===== src/rtl/multicycle_controller.sv =====
// Multicycle control FSM for an RV32 subset (R, I, LOAD, STORE, BRANCH, LUI, JAL).
// Define CTRL_TIMEOUT_EN to fault after MEM_TIMEOUT consecutive memory wait cycles.

// state     | meaning
// FETCH     | request instruction, load IR on mem_ready
// DECODE    | check opcode legality
// EXECUTE   | ALU op; branches resolve and retire here
// MEMORY    | data access for LOAD/STORE; STORE retires here
// WRITEBACK | register write and PC update
// FAULT     | sticky error, left only by reset
module multicycle_controller #(
  parameter int MEM_TIMEOUT = 16
) (
  input  logic        clk,
  input  logic        reset,
  input  logic [31:0] instruction,
  input  logic        mem_ready,
  input  logic        branch_taken,
  output logic        mem_req,
  output logic        MemRW,
  output logic        IRWEn,
  output logic [2:0]  ImmSel,
  output logic        Bsel,
  output logic [3:0]  ALUSel,
  output logic [2:0]  branch_type,
  output logic        RegWEn,
  output logic [1:0]  WBSel,
  output logic        PCWEn,
  output logic [1:0]  pc_sel,
  output logic        fault,
  output logic [2:0]  state
);

  typedef enum logic [2:0] {
    FETCH     = 3'd0,
    DECODE    = 3'd1,
    EXECUTE   = 3'd2,
    MEMORY    = 3'd3,
    WRITEBACK = 3'd4,
    FAULT     = 3'd5
  } state_t;

  localparam logic [6:0] OP_R      = 7'b0110011;
  localparam logic [6:0] OP_I      = 7'b0010011;
  localparam logic [6:0] OP_LOAD   = 7'b0000011;
  localparam logic [6:0] OP_STORE  = 7'b0100011;
  localparam logic [6:0] OP_BRANCH = 7'b1100011;
  localparam logic [6:0] OP_LUI    = 7'b0110111;
  localparam logic [6:0] OP_JAL    = 7'b1101111;

  if (MEM_TIMEOUT < 1 || MEM_TIMEOUT > 255) begin : g_bad_timeout
    $error("MEM_TIMEOUT must be within 1..255");
  end

  state_t     cur, nxt;
  logic [6:0] opcode;
  logic [2:0] funct3;
  logic       funct7_b5;
  logic       timed_out;
  logic       unused_instr;

  assign unused_instr = ^{instruction[31], instruction[29:15], instruction[11:7]};

  always_ff @(posedge clk or posedge reset) begin
    if (reset) begin
      opcode    <= '0;
      funct3    <= '0;
      funct7_b5 <= 1'b0;
    end else if (cur == FETCH && mem_ready) begin
      opcode    <= instruction[6:0];
      funct3    <= instruction[14:12];
      funct7_b5 <= instruction[30];
    end
  end

  logic is_r, is_i, is_ld, is_st, is_br, is_lui, is_jal, legal;
  assign is_r   = (opcode == OP_R);
  assign is_i   = (opcode == OP_I);
  assign is_ld  = (opcode == OP_LOAD);
  assign is_st  = (opcode == OP_STORE);
  assign is_br  = (opcode == OP_BRANCH);
  assign is_lui = (opcode == OP_LUI);
  assign is_jal = (opcode == OP_JAL);
  assign legal  = is_r | is_i | is_ld | is_st | is_br | is_lui | is_jal;

`ifdef CTRL_TIMEOUT_EN
  localparam int CW = $clog2(MEM_TIMEOUT + 1);
  localparam logic [CW-1:0] WAIT_TC = CW'(MEM_TIMEOUT - 1);

  logic [CW-1:0] wait_cnt;
  logic          waiting;

  assign waiting   = (cur == FETCH || cur == MEMORY) && !mem_ready;
  assign timed_out = waiting && (wait_cnt == WAIT_TC);

  // Any state change or completed access restarts the count.
  always_ff @(posedge clk or posedge reset) begin
    if (reset) wait_cnt <= '0;
    else if (waiting && nxt == cur) wait_cnt <= wait_cnt + 1'b1;
    else wait_cnt <= '0;
  end
`else
  assign timed_out = 1'b0;
`endif

  always_ff @(posedge clk or posedge reset) begin
    if (reset) cur <= FETCH;
    else cur <= nxt;
  end

  always_comb begin
    nxt = cur;
    case (cur)
      FETCH: begin
        if (mem_ready) nxt = DECODE;
        else if (timed_out) nxt = FAULT;
      end
      DECODE:  nxt = legal ? EXECUTE : FAULT;
      EXECUTE: begin
        if (is_br) nxt = FETCH;
        else if (is_ld || is_st) nxt = MEMORY;
        else nxt = WRITEBACK;
      end
      MEMORY: begin
        if (mem_ready) nxt = is_st ? FETCH : WRITEBACK;
        else if (timed_out) nxt = FAULT;
      end
      WRITEBACK: nxt = FETCH;
      FAULT:     nxt = FAULT;
      default:   nxt = FAULT;
    endcase
  end

  logic [2:0] imm_fmt;
  logic [3:0] alu_op;
  logic       alu_q;

  always_comb begin
    imm_fmt = 3'b111;
    if (is_i || is_ld) imm_fmt = 3'b000;
    else if (is_st)    imm_fmt = 3'b001;
    else if (is_br)    imm_fmt = 3'b010;
    else if (is_lui)   imm_fmt = 3'b011;
    else if (is_jal)   imm_fmt = 3'b100;
  end

  // funct7[5] selects SUB/SRA; only shifts qualify it for immediates.
  always_comb begin
    alu_q  = 1'b0;
    alu_op = 4'b0000;
    if (is_r) begin
      alu_q  = funct7_b5 && (funct3 == 3'b000 || funct3 == 3'b101);
      alu_op = {alu_q, funct3};
    end else if (is_i) begin
      alu_q  = funct7_b5 && (funct3 == 3'b101);
      alu_op = {alu_q, funct3};
    end else if (is_br) begin
      alu_op = 4'b1000;
    end
  end

  always_comb begin
    mem_req     = 1'b0;
    MemRW       = 1'b0;
    IRWEn       = 1'b0;
    ImmSel      = 3'b111;
    Bsel        = 1'b0;
    ALUSel      = 4'b0000;
    branch_type = 3'b000;
    RegWEn      = 1'b0;
    WBSel       = 2'b00;
    PCWEn       = 1'b0;
    pc_sel      = 2'b00;
    fault       = 1'b0;
    if (!reset) begin
      if (cur inside {DECODE, EXECUTE, MEMORY, WRITEBACK}) begin
        ImmSel      = imm_fmt;
        Bsel        = is_i | is_ld | is_st | is_lui | is_jal;
        ALUSel      = alu_op;
        branch_type = is_br ? funct3 : 3'b000;
      end
      case (cur)
        FETCH: begin
          mem_req = 1'b1;
          IRWEn   = mem_ready;
        end
        EXECUTE: begin
          if (is_br) begin
            PCWEn  = 1'b1;
            pc_sel = branch_taken ? 2'b01 : 2'b00;
          end
        end
        MEMORY: begin
          mem_req = 1'b1;
          MemRW   = is_st;
          PCWEn   = is_st && mem_ready;
        end
        WRITEBACK: begin
          RegWEn = 1'b1;
          PCWEn  = 1'b1;
          WBSel  = is_ld ? 2'b01 : (is_jal ? 2'b10 : 2'b00);
          pc_sel = is_jal ? 2'b10 : 2'b00;
        end
        FAULT:   fault = 1'b1;
        default: ;
      endcase
    end
  end

  assign state = cur;

endmodule


===== config.mk =====
export PLATFORM = ihp-sg13g2
export DESIGN_NAME = multicycle_controller
export DESIGN_NICKNAME = d
export VERILOG_FILES = /design/src/rtl/multicycle_controller.sv
export SDC_FILE = /design/constraint.sdc
export NUM_CORES = 1
export LEC_CHECK = 0
export BUFFER_PORTS_ARGS = -buffer_cell sg13g2_buf_2
export CAP_MARGIN = 20
export CORE_AREA = 18 18 81 84
export CTS_CLUSTER_SIZE = 6
export DETAILED_ROUTE_END_ITERATION = 7
export DIE_AREA = 0 0 99 102
export GPL_TIMING_DRIVEN = 0
export PLACE_DENSITY = 0.88
export SYNTH_ARGS = -nofsm -noshare
export SYNTH_HDL_FRONTEND = slang
export SYNTH_SLANG_ARGS = --single-unit

===== constraint.sdc =====
create_clock -name clk -period 3.2 [get_ports clk]
set_input_delay 0.96 -clock clk [delete_from_list [all_inputs] [get_ports clk]]
set_output_delay 0.96 -clock clk [all_outputs]
set_load 0.01 [all_outputs]

; ---- After elaboration in Yosys (flattened, before gate mapping)
; Index checks and enable logic that the tools add are counted.
[totals]
reg_bits = 14
latchBits = 0
mem_bits_rw = 0
mem_bits_ro = 0
input_bits = 36
memories = 0
[op_classes]
add_sub_neg = 0
multipliers = 0
div_mod_pow = 0
order_cmp = 0
eq_ne = 15
shifts = 0
muxes = 45
n_bitwise = 10
n_reduce_logical = 12
[ops]
columns = op, count
row1 = $mux W3, 15
row2 = $eq A7 B6 Y1 const B, 3
row3 = $mux W4, 5
row4 = $mux W1, 16
row5 = $pmux W3 S5, 1
row6 = $eq A7 B7 Y1 const B, 2
row7 = $mux W2, 6
row8 = $or A1 B1 Y1, 10
row9 = $eq A3 B3 Y1 const B, 3
row10 = $eq A7 B2 Y1 const B, 1
row11 = $eq A7 B5 Y1 const B, 1
row12 = $eq A3 B2 Y1 const B, 2
row13 = $logic_not A3 Y1, 2
row14 = $logic_and A1 B1 Y1, 4
row15 = $ne A2 B2 Y1 const B, 2
row16 = $pmux W2 S2, 1
row17 = $reduce_bool A4 Y1, 1
row18 = $eq A3 B1 Y1 const B, 1
row19 = $logic_or A1 B1 Y1, 3
row20 = $pmux W1 S3, 1
row21 = $reduce_and A2 Y1, 1
row22 = $reduce_or A2 Y1, 1

; ---- Depth between registers and ports, before layout
; Gate-level depths: netlist of run 1.
[logic_depth]
ltp_word = 9
ltp_mapped = 6
depth_no_buf = 5

; ---- Worst setup path after synthesis of run 1
; OpenSTA, ideal clock, no wires.
[synth_path]
path_kind = input to output
startpoint = in reset
endpoint = out ALUSel[0]
t_arrival_ns = 1.706
t_required_ns = 2.240
setup_slack_ns = 0.534
path_stages = 4
path_cell_list = inv_1 > nand2_1 > nor3_1 > and2_1
[synth_via]
elab_chain_cells = 1
[synth_lines]
columns = element, line_no
row1 = from (decl), 15  ; input logic reset,
row2 = $mux W4, 175  ; if (!reset) begin
row3 = to (decl), 24  ; output logic [3:0] ALUSel,
; Every way passes these cells.

; ---- Final worst setup path of run 1
[layout_path]
startpoint = in reset
endpoint = out ALUSel[1]
; The elaborated chain is that of the path after synthesis.

==> flow_metrics.py, run 1 <==
metrics = {
    "clock_tree": {
        "clockBufferDepth": 2,
        "cts_inserted_buffers": 3,
        "clk_latency_ps": 170,
        "cts_tree": "done",
        "clk_pin_slew_worst_paths_ps": 70,
        "ctsResizeCount": 0,
        "cts_root_buf": "buf_2",
        "holdBufCountCts": 0,
        "postCtsSetupRepairBufs": 0,
        "cts.sink_count": 14,
        "htree_num_levels": 1,
    },
    "timing": {
        "skew_ps": 3.631,
        "hold_violations": 0,
        "fin_crit_ps": 2992,
        "slew_viol_final": 0,
        "rsz0062_at_grt": "false",
        "tightest_slew_ps": 299.8,
        "drv_fanout": 0,
        "post-route-period-util": 0.9349,
        "finalSetupTns_ps": 0,
        "setup_viol": 0,
        "slew_headroom": 0.8805,
        "fmax_ghz": 0.3343,
    },
    "power": {
        "clockPowerShare": 0.098,
        "p_int_mw": 0.3914,
        "seq_power_share": 0.613,
        "switching_share": 0.2757,
        "p_per_area_nw_per_um2": 245.8,
        "p_leak_nw": 124.8,
        "ir_drop_mv": 2.549,
        "p_sw_mw": 0.1490,
        "comb_power_share": 0.290,
        "power_mw": 0.5405,
    },
    "final_layout": {
        "nNetsFinal": 209,
        "drive_above_1_share": 0.2749,
        "stdcell_count": 171,
        "area_growth_pct": 24.31,
        "num_antenna_cells": 0,
    },
    "floorplanning": {
        "fp.dieH_um": 102,
        "num_rows": 17,
        "taps": 0,
        "io_pins": 60,
        "start_util": 0.4412,
        "die_x_um": 99,
        "fp.coreArea_sq_um": 4010,
        "dieArea_sq_um": 10100,
    },
    "logic_synthesis": {
        "yosys_warnings": 1,
        "synth_compound_area_frac": 0.09740,
        "netlist_area_sq_um": 1769,
        "synth.top_cell.area_share": 0.3877,
        "synth-main-ff-cell": "dfrbpq_1",
        "yosysSeqAreaShare": 0.3877,
        "synthTopCellsByArea": "dfrbpq_1, mux2_1, and2_1",
        "syn_inst": 122,
        "synth.most_common_cell": "dfrbpq_1",
        "ys_ff_latch": 14,
        "synthXorXnorAreaFrac": 0.008205,
        "yosys.area_share.simple": 0.3344,
        "synth_comb_area_leader": "simple AND/OR/NAND/NOR gates",
        "synthMuxAreaShare": 0.1139,
        "synth_cell_types": 26,
        "syn_nets": 158,
        "synth_area_leader_cell": "dfrbpq_1",
        "synthTopCellsByCount": "dfrbpq_1, and2_1, nand2_1, nor2_1, mux2_1",
        "postSynthAreaPerCell_sq_um": 14.50,
    },
    "critical_path": {
        "path_class": "input port to primary output",
        "arrival_ps": 2030,
        "reg2reg_depth": 7,
        "required_ps": 2240,
        "crit_chain": "buf_2, inv_1, buf_1, buf_1, nand2_1, nor3_1, and2_1, buf_2",
        "cp-start-kind": "input port",
        "path_max_fanout": 8,
        "rrSetupSlack_ps": 1900,
        "crit_path_max_incr_delay_ps": 220,
        "worstReg2RegEnd": "opcode[6]",
        "slowest_stage": "buf_1",
        "end_kind": "primary output",
        "r2r-start": "state[2]",
    },
    "placed_design": {
        "place_congestion": 0.4663,
        "dp_hpwl_um": 3269,
        "io_buffers": 38,
        "place_inst": 168,
    },
    "detailed_routing": {
        "vias_per_cell": 5.889,
        "vias": 1007,
        "ant_nets": 0,
        "drcViolationCount": 0,
        "dr.pass1.iters": 4,
        "drt_first_iter_violations": 129,
        "totalWireLength_um": 3956,
        "wl_per_cell_um": 23.13,
    },
    "worst_hold_path": {
        "min_to": "funct7_b5",
        "hp-start": "funct7_b5",
        "min_path_cells": 1,
        "hold_path.class": "flip-flop to flip-flop",
    },
    "grt": {
        "grt_max_degree": 9,
        "antenna_found_initial": 0,
        "grt_pass1_wl_um": 6508,
        "overflow": 0,
        "track_usage": 0.05747,
        "grt_pass1_vias": 1039,
    },
    "outcome": {
        "status": "finished clean",
    },
    "flow_run": {
        "drv_cap": 0,
    },
}
logic make-up after synthesis:
kind of cell    count (synthesis)
compound gates                 17
flops                          14
buf+inv                        13
xor+xnor                        1
simple gates                   66
mux                            11
layout make-up:
cell class | instances | area (sq um)
buffer | 5 | 59.88
clock buffer | 3 | 27.22
inverter | 8 | 43.55
timing repair buffer | 46 | 402.8
sequential | 14 | 685.8
multi-input combinational | 95 | 979.8
fill | 235 | 1811
cell usage in the layout (no fill, tap or decap), types with 4 or more instances in the layout:
cell and count:
buf_2 42, dfrbpq_1 14, and2_1 12, nor2_1 12
nand2_1 12, mux2_1 10, buf_1 9, inv_1 8
nand2b_1 8, a21oi_1 6, o21ai_1 6, nand4_1 5
nand3_1 4
power groups by stage:
| stage | registers (mW) | clock network, mW | logic (mW) |
|---|---|---|---|
| 5_1_grt | 0.336 | 0.0611 | 0.179 |
| 2_1_floorplan | 0.328 | 0 | 0.112 |
| 6_report | 0.331 | 0.0527 | 0.156 |
| 3_3_place_gp | 0.335 | 0 | 0.144 |
| 4_1_cts | 0.331 | 0.0545 | 0.155 |
| 3_5_place_dp | 0.336 | 0 | 0.154 |
sequential cells by signal, indices dropped and copies added (netlist names):
| register | cells |
|---|---|
| funct7_b5 | 1 |
| funct3 | 3 |
| state | 3 |
| opcode | 7 |
per-stage QoR:
stage               cell area [sq um]    util  setup WS [ps]  hold slack, ps
global route                     2199  0.5484          31.53           362.3
finish                           2199  0.5484          208.4           333.2
global placement                 2114  0.5271          187.3           310.1
detailed placement               2172  0.5416          196.0           314.7
floorplan                        1769       -          534.2           297.0
CTS                              2199  0.5484          189.7           337.7
worst max-delay path, delay by kind of cell:
family / cells / cell delay (ps)
buffers and inverters: 5 / 520
and+or+nand+nor: 3 / 550
worst max path at each step:
stage | to | startpoint | depth (start not counted) | slack (ps)
after floorplan | ALUSel[0] | reset | 4 | 530
after global placement | ALUSel[1] | reset | 6 | 190
after detailed placement | ALUSel[1] | reset | 8 | 200
after CTS | ALUSel[1] | reset | 8 | 190
after global routing | ALUSel[2] | reset | 8 | 30
final | ALUSel[1] | reset | 8 | 210
layer usage:
| layer | part of all wire | up-vias | GRT usage | routed length, um |
|---|---|---|---|---|
| Metal1 | - | 531 | - | - |
| Metal2 | 0.57 | 443 | 0.1646 | 2259 |
| Metal3 | 0.38 | 33 | 0.07172 | 1508 |
| Metal4 | 0.047 | 0 | 0.003761 | 187 |
| Metal5 | 0 | - | 0 | 0 |
(Power assumes the default switching activity.)
==> run 2: changes to the inputs <==
--- a/config.mk
+++ b/config.mk
@@ -12,6 +12,7 @@
 export DETAILED_ROUTE_END_ITERATION = 7
 export DIE_AREA = 0 0 99 102
 export GPL_TIMING_DRIVEN = 0
+export MAX_ROUTING_LAYER = Metal4
 export PLACE_DENSITY = 0.88
 export SYNTH_ARGS = -nofsm -noshare
 export SYNTH_HDL_FRONTEND = slang
==> constraint.sdc (replaced) <==
create_clock -name clk -period 3.85 [get_ports clk]
set_input_delay 1.155 -clock clk [delete_from_list [all_inputs] [get_ports clk]]
set_output_delay 1.155 -clock clk [all_outputs]
set_load 0.01 [all_outputs]
==> flow_metrics.py, run 2 (synthesized netlist as in run 1, its figures left out) <==
metrics = {
    "outcome": {
        "status": "finished clean",
    },
    "floorplanning": {
        "num_rows": 17,
        "io_pins": 60,
        "start_util": 0.4412,
        "fp.dieH_um": 102,
        "fp.coreArea_sq_um": 4010,
        "taps": 0,
        "die_x_um": 99,
        "dieArea_sq_um": 10100,
    },
    "critical_path": {
        "path_class": "input port to primary output",
        "end_kind": "primary output",
        "path_max_fanout": 8,
        "required_ps": 2690,
        "reg2reg_depth": 7,
        "arrival_ps": 2230,
        "cp-start-kind": "input port",
    },
    "clock_tree": {
        "cts_tree": "done",
        "clockBufferDepth": 2,
        "cts_inserted_buffers": 3,
        "clk_latency_ps": 170,
        "postCtsSetupRepairBufs": 0,
        "htree_num_levels": 1,
        "cts.sink_count": 14,
        "clk_pin_slew_worst_paths_ps": 70,
        "holdBufCountCts": 0,
        "ctsResizeCount": 0,
        "cts_root_buf": "buf_2",
    },
    "power": {
        "ir_drop_mv": 2.102,
        "switching_share": 0.2754,
        "p_int_mw": 0.3253,
        "comb_power_share": 0.290,
        "seq_power_share": 0.613,
        "power_mw": 0.4490,
        "p_leak_nw": 124.8,
        "clockPowerShare": 0.098,
        "p_sw_mw": 0.1236,
        "p_per_area_nw_per_um2": 204.2,
    },
    "timing": {
        "slew_headroom": 0.8789,
        "slew_viol_final": 0,
        "rsz0062_at_grt": "false",
        "finalSetupTns_ps": 0,
        "tightest_slew_ps": 303.6,
        "setup_viol": 0,
        "skew_ps": 3.934,
        "post-route-period-util": 0.8797,
        "hold_violations": 0,
        "fmax_ghz": 0.2953,
        "drv_fanout": 0,
        "fin_crit_ps": 3387,
    },
    "placed_design": {
        "dp_hpwl_um": 3269,
        "dpl-instance-area_sq_um": 2172,
        "io_buffers": 38,
        "place_congestion": 0.5743,
        "place_inst": 168,
    },
    "worst_hold_path": {
        "hold_path.class": "flip-flop to flip-flop",
        "min_path_cells": 1,
    },
    "detailed_routing": {
        "drt_first_iter_violations": 156,
        "route.metal4.wl_um": 245,
        "ant_nets": 0,
        "metal3_length_um": 1501,
        "dr.max_layer_used": "Metal4",
        "vias": 1015,
        "routedLengthmetal2_um": 2174,
        "vias_per_cell": 5.936,
        "wl_per_cell_um": 22.93,
        "dr.pass1.iters": 4,
        "totalWireLength_um": 3921,
        "drcViolationCount": 0,
    },
    "final_layout": {
        "drive_above_1_share": 0.2749,
        "stdcell_count": 171,
        "largest_reg_flops": 7,
        "nNetsFinal": 209,
        "area_growth_pct": 24.31,
        "largest_register": "opcode",
        "final_util": 0.5484,
        "mostFrequentLayoutCell": "buf_2",
        "final_area_sq_um": 2199,
        "final_cell_mix": "buf_2, dfrbpq_1, and2_1, nor2_1, nand2_1",
        "num_antenna_cells": 0,
        "num-fill-cells": 235,
    },
    "grt": {
        "grt_pass1_wl_um": 6530,
        "grt_max_degree": 9,
        "grt_pass1_vias": 1040,
        "antenna_found_initial": 0,
        "track_usage": 0.07934,
        "overflow": 0,
    },
    "flow_run": {
        "drv_cap": 0,
    },
}
run 2: cell type report:
| type | count | area, sq um | area share |
|---|---|---|---|
| inverters | 8 | 43.55 | 0.01980 |
| multi-input cells | 95 | 979.8 | 0.4455 |
| repair buffers | 46 | 402.8 | 0.1832 |
| clock buffers | 3 | 27.22 | 0.01238 |
| flip-flops and latches | 14 | 685.8 | 0.3119 |
| plain buffers | 5 | 59.88 | 0.02723 |
run 2: per-layer routing:
metal	vias to the layer above	GRT usage
Metal5	-	-
Metal1	533	-
Metal2	440	0.1646
Metal4	0	0.003761
Metal3	42	0.07172
run 2: power groups by stage:
| stage | logic, mW | clock network, mW | registers, mW |
|---|---|---|---|
| 3_5_place_dp | 0.128 | 0 | 0.280 |
| 4_1_cts | 0.129 | 0.0453 | 0.275 |
| 2_1_floorplan | 0.0930 | 0 | 0.273 |
| 6_report | 0.130 | 0.0439 | 0.275 |
| 5_1_grt | 0.149 | 0.0507 | 0.279 |
| 3_3_place_gp | 0.120 | 0 | 0.279 |
run 2: per-stage QoR:
step	worst slack, ps	hold slack, ps
final	463.2	333.3
after global placement	447.3	310.1
after detailed placement	456.0	314.7
after floorplan	794.2	297.0
after global routing	291.5	362.3
after CTS	449.7	337.7
run 2: path summary, 6_finish.rpt:
check,start,end,slack (ps)
worst max-delay path,reset,ALUSel[1],460
worst max register to register,state[2],opcode[6],2550
worst min-delay path,funct7_b5,funct7_b5,330
min in group asynchronous,reset,state[2],1330
max in group asynchronous,reset,funct3[0],2220
worst min register to register,funct7_b5,funct7_b5,330
run 2: critical path, cell delays in order:
cell and delay (ps):
buf_2 60, inv_1 30, buf_1 130, buf_1 220, nand2_1 210, nor3_1 200, and2_1 140, buf_2 80
==> run 3: changes to the inputs <==
--- a/config.mk
+++ b/config.mk
@@ -5,7 +5,7 @@
 export SDC_FILE = /design/constraint.sdc
 export NUM_CORES = 1
 export LEC_CHECK = 0
-export BUFFER_PORTS_ARGS = -buffer_cell sg13g2_buf_2
+export BUFFER_PORTS_ARGS = -buffer_cell sg13g2_buf_4
 export CAP_MARGIN = 20
 export CORE_AREA = 18 18 81 84
 export CTS_CLUSTER_SIZE = 6
==> flow_metrics.py, run 3 (synthesized netlist as in run 1, its figures left out) <==
metrics = {
    "critical_path": {
        "cp-start-kind": "input port",
        "path_max_fanout": 8,
        "required_ps": 2690,
        "slowest_stage": "nand2_1",
        "crit_path_max_incr_delay_ps": 220,
        "path_class": "input port to primary output",
        "crit_chain": "buf_4, inv_1, buf_1, buf_1, nand2_1, nor3_1, and2_1, buf_4",
        "end_kind": "primary output",
        "arrival_ps": 2240,
    },
    "clock_tree": {
        "cts_tree": "done",
        "clockBufferDepth": 2,
        "cts_root_buf": "buf_2",
        "cts.sink_count": 14,
        "holdBufCountCts": 0,
        "clk_latency_ps": 170,
        "ctsResizeCount": 0,
        "htree_num_levels": 1,
        "cts_inserted_buffers": 3,
        "clk_pin_slew_worst_paths_ps": 70,
        "postCtsSetupRepairBufs": 0,
    },
    "flow_run": {
        "drv_cap": 0,
    },
    "detailed_routing": {
        "vias": 989,
        "wl_per_cell_um": 23.84,
        "dr.pass1.iters": 4,
        "metal3_length_um": 1581,
        "totalWireLength_um": 4077,
        "routedLengthmetal2_um": 2277,
        "vias_per_cell": 5.784,
        "drt_first_iter_violations": 99,
        "route.metal4.wl_um": 219,
        "ant_nets": 0,
        "drcViolationCount": 0,
    },
    "timing": {
        "finalSetupTns_ps": 0,
        "slew_headroom": 0.8680,
        "fin_crit_ps": 3394,
        "tightest_slew_ps": 330.9,
        "hold-worst-slack_ps": 330.6,
        "slew_viol_final": 0,
        "setup_viol": 0,
        "drv_fanout": 0,
        "hold_violations": 0,
        "post-route-period-util": 0.8816,
        "rsz0062_at_grt": "false",
        "skew_ps": 2.188,
        "fmax_ghz": 0.2946,
    },
    "grt": {
        "grt_pass1_wl_um": 6451,
        "grt_pass1_vias": 1002,
        "antenna_found_initial": 0,
        "grt_max_degree": 9,
        "overflow": 0,
        "track_usage": 0.07991,
    },
    "floorplanning": {
        "num_rows": 17,
        "dieArea_sq_um": 10100,
        "io_pins": 60,
        "fp.dieH_um": 102,
        "taps": 0,
        "start_util": 0.4412,
        "die_x_um": 99,
        "fp.coreArea_sq_um": 4010,
    },
    "final_layout": {
        "largest_register": "opcode",
        "num-fill-cells": 213,
        "num_antenna_cells": 0,
        "mostFrequentLayoutCell": "buf_4",
        "area_growth_pct": 36.00,
        "drive_above_1_share": 0.2749,
        "multiInputGateArea_sq_um": 979.8,
        "final_area_sq_um": 2406,
        "final_cell_mix": "buf_4, dfrbpq_1, and2_1, nor2_1, nand2_1",
        "stdcell_count": 171,
        "largest_reg_flops": 7,
        "seq_area_sq_um": 685.8,
        "nNetsFinal": 209,
    },
    "power": {
        "p_leak_nw": 118.0,
        "ir_drop_mv": 1.408,
        "p_per_area_nw_per_um2": 191.4,
        "power_mw": 0.4605,
    },
    "placed_design": {
        "dpl-instance-area_sq_um": 2379,
        "dp_hpwl_um": 3407,
        "io_buffers": 38,
        "place_inst": 168,
        "place_congestion": 0.5798,
    },
    "worst_hold_path": {
        "hold_path.class": "flip-flop to flip-flop",
    },
    "outcome": {
        "status": "finished clean",
    },
}
## run 3: cell types whose count changed in the layout (fill, tap and decap cells not counted)
cell / before / now
buf_4: 3 / 41
buf_2: 42 / 4
## run 3: worst paths after layout
check	from	endpoint	slack, ps	cells past startpoint
worst max-delay path	reset	ALUSel[2]	460	8
worst min-delay path	funct7_b5	funct7_b5	330	1
worst max register to register	opcode[1]	state[2]	2560	7
worst min register to register	funct7_b5	funct7_b5	330	1
max in group asynchronous	reset	funct3[2]	2240	4
min in group asynchronous	reset	state[2]	1320	3
## run 3: layout make-up
cell class / instances / share of cell area
plain buffers: 5 / 0.02489
clock buffers: 3 / 0.01131
inverters: 8 / 0.01810
multi-input cells: 95 / 0.4072
flip-flops and latches: 14 / 0.2851
repair buffers: 46 / 0.2534
## run 3: power breakdown
group          switching (mW)  internal, mW
registers              0.0307         0.246
logic                  0.0682        0.0716
clock network          0.0281        0.0157
## run 3: per-layer routing
metal,track usage,share of wire,vias to the layer above
Metal5,-,0,-
Metal3,0.07729,0.39,33
Metal1,-,-,531
Metal4,0.003291,0.054,0
Metal2,0.1598,0.56,425
## run 3: worst max-delay path, delay by kind of cell
kind	cells	cell delay, ps
AND/OR/NAND/NOR	3	570
buffers and inverters	5	520
## run 3: through the flow
| stage | setup slack [ps] | utilization |
|---|---|---|
| after global placement | 441.8 | 0.5787 |
| after global routing | 304.7 | 0.6000 |
| after CTS | 442.1 | 0.6000 |
| after floorplan | 794.2 | - |
| final | 455.8 | 0.6000 |
| after detailed placement | 446.5 | 0.5932 |
